File: src/rtl/ftdi_byte_fifo.sv
// Single-clock byte FIFO between the FTDI bridge and core logic, with registered read data.
// Optional sticky overflow/underflow flags are built when FTDI_FIFO_ERR_FLAGS_EN is defined.
module ftdi_byte_fifo #(
    parameter int unsigned DEPTH_LOG2  = 4,
    parameter int unsigned AFULL_LEVEL = 12
) (
    input  logic                  iClk,
    input  logic                  iRst_n,
    input  logic                  iWrEn,
    input  logic [7:0]            iWrData,
    output logic                  oFull,
    output logic                  oAlmostFull,
    input  logic                  iRdEn,
`ifdef FTDI_FIFO_ERR_FLAGS_EN
    input  logic                  iErrClr,
    output logic                  oOverflow,
    output logic                  oUnderflow,
`endif
    output logic [7:0]            oRdData,
    output logic                  oEmpty,
    output logic [DEPTH_LOG2:0]   oCount
);

    localparam int unsigned Depth = 1 << DEPTH_LOG2;
    localparam logic [DEPTH_LOG2:0] FullCnt  = (DEPTH_LOG2 + 1)'(Depth);
    localparam logic [DEPTH_LOG2:0] AfullCnt = (DEPTH_LOG2 + 1)'(AFULL_LEVEL);
    localparam logic [DEPTH_LOG2:0] CntOne   = (DEPTH_LOG2 + 1)'(1);
    localparam logic [DEPTH_LOG2-1:0] PtrOne = DEPTH_LOG2'(1);

    logic [7:0]            mem_q [Depth];
    logic [DEPTH_LOG2-1:0] wr_ptr_q, wr_ptr_d;
    logic [DEPTH_LOG2-1:0] rd_ptr_q, rd_ptr_d;
    logic [DEPTH_LOG2:0]   count_q, count_d;
    logic [7:0]            rd_data_q, rd_data_d;
    logic                  full_q, full_d;
    logic                  empty_q, empty_d;
    logic                  afull_q, afull_d;
    logic                  wr_acc, rd_acc;

    // A write into a full FIFO is allowed only when a read frees a slot in the same cycle.
    always_comb begin
        rd_acc = iRdEn & ~empty_q;
        wr_acc = iWrEn & (~full_q | rd_acc);
    end

    always_comb begin
        wr_ptr_d  = wr_ptr_q;
        rd_ptr_d  = rd_ptr_q;
        rd_data_d = rd_data_q;
        count_d   = count_q;
        if (wr_acc) begin
            wr_ptr_d = wr_ptr_q + PtrOne;
        end
        if (rd_acc) begin
            rd_ptr_d  = rd_ptr_q + PtrOne;
            rd_data_d = mem_q[rd_ptr_q];
        end
        case ({wr_acc, rd_acc})
            2'b10:   count_d = count_q + CntOne;
            2'b01:   count_d = count_q - CntOne;
            default: count_d = count_q;
        endcase
        full_d  = (count_d == FullCnt);
        empty_d = (count_d == '0);
        afull_d = (count_d >= AfullCnt);
    end

    always_ff @(posedge iClk or negedge iRst_n) begin
        if (!iRst_n) begin
            wr_ptr_q  <= '0;
            rd_ptr_q  <= '0;
            count_q   <= '0;
            rd_data_q <= 8'h00;
            full_q    <= 1'b0;
            empty_q   <= 1'b1;
            afull_q   <= 1'b0;
        end else begin
            wr_ptr_q  <= wr_ptr_d;
            rd_ptr_q  <= rd_ptr_d;
            count_q   <= count_d;
            rd_data_q <= rd_data_d;
            full_q    <= full_d;
            empty_q   <= empty_d;
            afull_q   <= afull_d;
        end
    end

    // Storage is deliberately left unreset; reset only discards it via the pointers.
    always_ff @(posedge iClk) begin
        if (wr_acc) begin
            mem_q[wr_ptr_q] <= iWrData;
        end
    end

    assign oRdData     = rd_data_q;
    assign oFull       = full_q;
    assign oEmpty      = empty_q;
    assign oAlmostFull = afull_q;
    assign oCount      = count_q;

`ifdef FTDI_FIFO_ERR_FLAGS_EN
    logic overflow_q, overflow_d;
    logic underflow_q, underflow_d;

    // Clear takes priority over a same-cycle set.
    always_comb begin
        overflow_d  = overflow_q | (iWrEn & ~wr_acc);
        underflow_d = underflow_q | (iRdEn & ~rd_acc);
        if (iErrClr) begin
            overflow_d  = 1'b0;
            underflow_d = 1'b0;
        end
    end

    always_ff @(posedge iClk or negedge iRst_n) begin
        if (!iRst_n) begin
            overflow_q  <= 1'b0;
            underflow_q <= 1'b0;
        end else begin
            overflow_q  <= overflow_d;
            underflow_q <= underflow_d;
        end
    end

    assign oOverflow  = overflow_q;
    assign oUnderflow = underflow_q;
`endif

endmodule
File: config.mk
export PLATFORM = asap7
export DESIGN_NAME = ftdi_byte_fifo
export DESIGN_NICKNAME = d
export VERILOG_FILES = /design/src/rtl/ftdi_byte_fifo.sv
export SDC_FILE = /design/constraint.sdc
export NUM_CORES = 1
export LEC_CHECK = 0
export ABC_AREA = 1
export BUFFER_PORTS_ARGS = -buffer_cell BUFx2_ASAP7_75t_R
export CORE_MARGIN = 1
export CORE_UTILIZATION = 67
export CORNER = TC
export CTS_CLUSTER_SIZE = 16
export DETAILED_ROUTE_END_ITERATION = 10
export GPL_ROUTABILITY_DRIVEN = 1
export GPL_TIMING_DRIVEN = 0
export MAX_ROUTING_LAYER = M5
export PLACE_DENSITY_LB_ADDON = 0.12
export SYNTH_ARGS = -nofsm -noshare
export SYNTH_HDL_FRONTEND = slang
export SYNTH_SLANG_ARGS = --single-unit
File: constraint.sdc
# times in ps, capacitances in fF
create_clock -name iClk -period 620 [get_ports iClk]
set_clock_uncertainty 15 [all_clocks]
set_input_delay 124 -clock iClk [delete_from_list [all_inputs] [get_ports iClk]]
set_output_delay 124 -clock iClk [all_outputs]
set_load 2 [all_outputs]
==> results of run 1 <==
[worst max-delay path by stage]
stage / from / to / slack [ps]
6_report: oCount[2] / oCount[2] / 256
5_1_grt: oCount[2] / oCount[2] / 248
4_1_cts: oCount[2] / oCount[2] / 255
3_5_place_dp: iRdEn / mem_q[12][6] / 204
3_3_place_gp: iRdEn / mem_q[12][6] / 206
2_1_floorplan: iRdEn / mem_q[14][6] / 256
[Yosys cell counts]
| cell | count |
|---|---|
| AOI22x1_ASAP7_75t_R | 5 |
| AO21x1_ASAP7_75t_R | 145 |
| AND2x4_ASAP7_75t_R | 1 |
| OR2x2_ASAP7_75t_R | 2 |
| OA31x2_ASAP7_75t_R | 1 |
| NAND3x1_ASAP7_75t_R | 2 |
| OA211x2_ASAP7_75t_R | 3 |
| AND3x1_ASAP7_75t_R | 11 |
| AOI21x1_ASAP7_75t_R | 33 |
| DFFHQNx1_ASAP7_75t_R | 128 |
| FAx1_ASAP7_75t_R | 1 |
| NAND2x1_ASAP7_75t_R | 42 |
| BUFx2_ASAP7_75t_R | 32 |
| NAND2x2_ASAP7_75t_R | 3 |
| NOR2x2_ASAP7_75t_R | 2 |
| BUFx4f_ASAP7_75t_R | 2 |
| OAI21x1_ASAP7_75t_R | 19 |
| INVx2_ASAP7_75t_R | 5 |
| AND2x2_ASAP7_75t_R | 9 |
| TIEHIx1_ASAP7_75t_R | 1 |
| DFFASRHQNx1_ASAP7_75t_R | 24 |
| INVx1_ASAP7_75t_R | 57 |
| BUFx3_ASAP7_75t_R | 21 |
| NOR2x1_ASAP7_75t_R | 124 |
| BUFx6f_ASAP7_75t_R | 7 |
| OA21x2_ASAP7_75t_R | 75 |
| XOR2x2_ASAP7_75t_R | 11 |
| OR3x1_ASAP7_75t_R | 29 |
[power groups by stage]
stage | sequential (mW) | combinational, mW | clock [mW]
finish | 0.652 | 0.756 | 0.356
global route | 0.660 | 0.786 | 0.363
CTS | 0.652 | 0.751 | 0.354
detailed placement | 0.660 | 0.744 | 0
global placement | 0.658 | 0.735 | 0
floorplan | 0.649 | 0.648 | 0
[cell families after synthesis]
group,Yosys count,share of synthesized area [%]
and+or+nand+nor,225,19.3
adders and majority gates,1,0.195
other,1,0.0418
AOI/OAI and AO/OA,281,26.5
buffers and inverters,124,7.85
xor gates and xnor gates,11,1.69
DFF,152,44.4
[final cells by class]
type	count	share of cell area, %
buffer	62	4.63
timing repair buffer	27	1.68
inverter	62	2.38
tie	24	0.895
clock inverter	3	0.211
clock buffer	28	5.87
tap	90	2.24
multi-input combinational	518	42.5
sequential	152	39.6
[sequential cells by signal, indices dropped and copies added, names as in the netlist]
name,cells
rd_ptr_q,4
oRdData,8
oAlmostFull,1
oFull,1
mem_q,128
wr_ptr_q,4
oCount,5
oEmpty,1
[layer usage]
metal | GRT usage [%] | vias up | share of wire [%]
M7 | - | - | 0
M6 | - | 0 | 0
M5 | 3.06 | 0 | 2.0
M4 | 2.62 | 50 | 12
M3 | 27.4 | 489 | 50
M2 | 30.4 | 3949 | 35
M1 | - | 2714 | -
==> summary.txt, run 1 <==
worst-margin pin slew -> 118 ps
setup bufs post-CTS -> 0
TritonCTS clock tree -> done
combinational share of power -> 42.9%
register-to-register path setup slack -> 274 ps
M3 Routed Length -> 1110 µm
Std-Cell Rows -> 45
total clock buffers created by CTS -> 17
Area contributors post-synth -> DFFHQNx1_ASAP7_75t_R (36%), AO21x1_ASAP7_75t_R (12%), NOR2x1_ASAP7_75t_R (10%)
max-cap violation count -> 0
Hold-fix buffers, CTS -> 0
core box area -> 151 µm²
cells resized by post-CTS repair -> 0
Final GP Congestion -> 0.675
final-layout worst hold slack -> 39.8 ps
global-route usage over all layers -> 17.1%
element type at the critical path end -> output port
Synth top area share -> 35.7%
buffer levels on the longest clock path -> 2
Max VDD drop -> 3910 µV
CP max FO -> 6
final worst setup slack -> 256 ps
number of storage elements in the synthesis netlist -> 152
Static Leakage -> 95.3 nW
mean post-synth cell area -> 0.131 µm²
total cell area at the placement stage -> 110 µm²
Seq/Total Area, Yosys -> 44.4%
type of the worst min-delay path -> primary input to asynchronous set/reset pin
number of antenna repair diodes -> 0
data arrival time at the worst-slack endpoint -> 225 ps
fin nets -> 877
switch share -> 33.9%
vertical die dimension -> 14.5 µm
insertion delay of the later-clocked pin in the worst-skew pair -> 85 ps
dominant delay contributor by cell family on the critical path -> buffers and inverters
pin count of the biggest net entering global routing -> 25
area occupied by registers -> 46.4 µm²
CP most frequent cell -> BUFx2_ASAP7_75t_R
placed cells -> 935
Final Power -> 1.76 mW
most common cell after layout, fill and taps aside -> AO21x1_ASAP7_75t_R
fraction of final layout cells with drive strength greater than 1 -> 26.5%
count of cell types in the netlist -> 28
CTS Sinks -> 152
total DRC errors in the routed layout -> 0
detailed-route wire length -> 2210 µm
slowest CP cell -> DFFASRHQNx1_ASAP7_75t_R
commonest cells after routing, fill and taps aside -> AO21x1_ASAP7_75t_R (145), DFFHQNx1_ASAP7_75t_R (128), NOR2x1_ASAP7_75t_R (124)
number of warnings printed during yosys synthesis -> 1
shortest clock period the worst path allows after layout -> 364 ps
clock-pin slew of the registers on the worst-case setup and hold paths -> 15 ps
reg-to-reg critical path endpoint -> mem_q[12][6]
routed length on M2 -> 777 µm
top-level I/O count -> 28
setup TNS -> 0 ps
HPWL after detailed placement -> 1550 µm
ANT nets after route -> 0
GRT Residual Overflow -> 0
first-pass GRT wire length -> 3420 µm
cell type with the highest aggregate area in the netlist -> DFFHQNx1_ASAP7_75t_R
vias -> 7202
count of TritonRoute iterations in the first routing pass -> 6
cell at the root of the clock tree -> BUFx4_ASAP7_75t_R
area used by multi-input combinational logic -> 49.8 µm²
final std cell area, no fill -> 117 µm²
area of the die -> 210 µm²
area of the mapped netlist -> 105 µm²
internal power -> 1.17 mW
run status -> finished, final reports clean
FF-to-FF path depth -> 8
total net switching power -> 0.598 mW
launch point of the worst reg-to-reg path -> oEmpty
sequential power share -> 37.0%
highest cell delay on the worst timing path -> 55 ps
final hold viol count -> 0
ratio of final minimum period to clock period -> 58.7%
Gate Count Post-Synth -> 795
initial cell density of the core -> 69.3%
RSZ-0062 raised after global routing -> no
deepest level of the CTS H-tree -> 4
critical path buffer and inverter count -> 3
normalized max-slew margin -> 63.2%
ordered cell list for the critical path -> BUFx2, INVx1, BUFx2
data required time at the worst endpoint -> 481 ps
start-to-end type of the worst setup path -> register to output port
length of routed M4 wiring -> 275 µm
routed len/inst -> 2.29 µm
via/cell ratio -> 7.46
layout-stage area growth over the synthesis result -> 12.2%
Horiz. Die Dim -> 14.5 µm
Initial DRC Count -> 174
Startpoint Class -> register
Pins Over Slew Limit -> 0
via count of the first global-routing pass -> 6593
end-of-flow core utilization -> 77.7%
non-filler instance count after layout -> 966
port buffer count -> 27
fraction of power consumed by the clock network -> 20.2%
worst setup slack after placement -> 204 ps
Highest Clock Rate -> 2.75 GHz
Final setup viols -> 0
cell depth of the worst setup path -> 3
cell area power density -> 15000 mW/mm²
filler cell count in the final layout -> 701
Power figures use the tool's default switching activity.
==> run 2: changes to the inputs <==
CORE_UTILIZATION = 62   (was 67)
clock period = 360 ps   (was 620 ps; I/O delays follow)
==> run 2 against run 1 <==
Effect of this change: flip-flop and latch count unchanged; cell area rose by 0.22%; power up 71%; critical path depth is 5 higher; clock-buffer cell count rose by 1; utilization shrank 5.9 points; critical endpoint is now mem_q[14][6]; largest power group unchanged.
==> summary.txt, run 2 (same netlist as run 1, synthesis figures left out) <==
GRT Residual Overflow -> 0
detailed-route wire length -> 2210 µm
RSZ-0062 raised after global routing -> no
data arrival time at the worst-slack endpoint -> 403 ps
combinational share of power -> 43.1%
start-to-end type of the worst setup path -> register to register
vertical die dimension -> 15.0 µm
pin count of the biggest net entering global routing -> 25
total clock buffers created by CTS -> 17
Final GP Congestion -> 0.640
cell at the root of the clock tree -> BUFx4_ASAP7_75t_R
Biggest register -> mem_q
most common cell after layout, fill and taps aside -> AO21x1_ASAP7_75t_R
CP max FO -> 10
core box area -> 164 µm²
total cell area at the placement stage -> 110 µm²
Startpoint Class -> register
port buffer count -> 27
Max VDD drop -> 6540 µV
first-pass GRT wire length -> 3440 µm
Initial DRC Count -> 142
internal power -> 1.99 mW
insertion delay of the later-clocked pin in the worst-skew pair -> 85 ps
top-level I/O count -> 28
area occupied by registers -> 46.4 µm²
layout-stage area growth over the synthesis result -> 12.4%
global-route usage over all layers -> 15.9%
HPWL after detailed placement -> 1590 µm
total net switching power -> 1.02 mW
end-of-flow core utilization -> 71.8%
area used by multi-input combinational logic -> 49.8 µm²
area of the die -> 225 µm²
Final setup viols -> 0
filler cell count in the final layout -> 804
data required time at the worst endpoint -> 416 ps
Highest Clock Rate -> 2.88 GHz
non-filler instance count after layout -> 975
CTS Sinks -> 152
commonest cells after routing, fill and taps aside -> AO21x1_ASAP7_75t_R (145), DFFHQNx1_ASAP7_75t_R (128), NOR2x1_ASAP7_75t_R (124)
clock-pin slew of the registers on the worst-case setup and hold paths -> 16 ps
max-cap violation count -> 0
Std-Cell Rows -> 47
element type at the critical path end -> register
fraction of final layout cells with drive strength greater than 1 -> 26.9%
TritonCTS clock tree -> done
max reg flops -> 128
count of TritonRoute iterations in the first routing pass -> 4
sequential power share -> 37.2%
final std cell area, no fill -> 118 µm²
fraction of power consumed by the clock network -> 19.7%
via/cell ratio -> 7.42
type of the worst min-delay path -> primary input to asynchronous set/reset pin
run status -> finished, final reports clean
final-layout worst hold slack -> 2.43 ps
setup TNS -> 0 ps
routed len/inst -> 2.27 µm
final hold viol count -> 0
Pins Over Slew Limit -> 0
number of antenna repair diodes -> 0
Static Leakage -> 95.3 nW
fin nets -> 881
ANT nets after route -> 0
Horiz. Die Dim -> 15.0 µm
deepest level of the CTS H-tree -> 4
total DRC errors in the routed layout -> 0
worst-margin pin slew -> 119 ps
shortest clock period the worst path allows after layout -> 347 ps
buffer levels on the longest clock path -> 2
switch share -> 34.0%
placed cells -> 939
via count of the first global-routing pass -> 6631
normalized max-slew margin -> 62.9%
vias -> 7238
initial cell density of the core -> 63.8%
ratio of final minimum period to clock period -> 96.5%
cell area power density -> 25700 mW/mm²
## run 2: cell types whose count changed in the layout (fill, tap and decap cells not counted)
cell / previous run / this run
BUFx3_ASAP7_75t_R: 21 / 24
BUFx4f_ASAP7_75t_R: 2 / 4
BUFx2_ASAP7_75t_R: 60 / 61
BUFx24_ASAP7_75t_R: 6 / 5
INVx5_ASAP7_75t_R: 1 / 0
INVx6_ASAP7_75t_R: 0 / 1
## run 2: path summary, 6_finish.rpt
check	from	slack [ps]	cells after the start	end
max in group asynchronous	iRst_n	264	2	oEmpty
worst min register to register	oRdData[0]	43	1	oRdData[0]
worst max-delay path	oEmpty	13	8	mem_q[14][6]
min in group iClk	iWrData[1]	3	2	mem_q[5][1]
worst min-delay path	iRst_n	2	2	oCount[3]
worst max register to register	oEmpty	13	8	mem_q[14][6]
## run 2: worst max-delay path, stage by stage, from the launching register on
cell and delay, ps:
DFFASRHQNx1_ASAP7_75t_R 74, AND2x4_ASAP7_75t_R 33, OAI21x1_ASAP7_75t_R 29, OR3x1_ASAP7_75t_R 52, OR3x1_ASAP7_75t_R 36, BUFx3_ASAP7_75t_R 28
BUFx6f_ASAP7_75t_R 26, NAND2x1_ASAP7_75t_R 11, OA21x2_ASAP7_75t_R 23
## run 2: through the flow
| stage | setup WS (ps) | power (mW) |
|---|---|---|
| 2_1_floorplan | 38.4 | 2.23 |
| 3_3_place_gp | -1.39 | 2.40 |
| 3_5_place_dp | -4.69 | 2.42 |
| 4_1_cts | 7.50 | 3.01 |
| 5_1_grt | 6.99 | 3.10 |
| 6_report | 12.7 | 3.02 |
## run 2: metal layers
metal / wire length [µm] / GRT usage (%) / vias to the layer above
M3: 1130 / 25.4 / 440
M6: 0 / - / 0
M5: 45 / 2.82 / 0
M4: 224 / 2.22 / 50
M1: - / - / 2723
M2: 817 / 28.7 / 4025
M7: 0 / - / -
## run 2: power by group through the flow
| stage | Sequential [mW] | Clock, mW | Combinational (mW) |
|---|---|---|---|
| final | 1.12 | 0.595 | 1.30 |
| after detailed placement | 1.14 | 0 | 1.28 |
| after global routing | 1.14 | 0.609 | 1.35 |
| after floorplan | 1.12 | 0 | 1.12 |
| after global placement | 1.13 | 0 | 1.27 |
| after CTS | 1.12 | 0.594 | 1.29 |
## run 2: final cells by class
class | count | share of cell area, %
clock inverters | 3 | 0.223
clock buffers | 29 | 5.68
flip-flops and latches | 152 | 39.5
tie cells | 24 | 0.893
well taps | 94 | 2.33
repair buffers | 31 | 1.96
plain buffers | 62 | 4.62
inverters | 62 | 2.37
multi-input cells | 518 | 42.4
## run 2: what timing repair did
action                                  CTS  global route
hold endpoints to repair                 23             0
endpoints found under the setup margin    0             3
resized for setup                         0             0
setup buffers                             0             3
hold buffers                              1             0
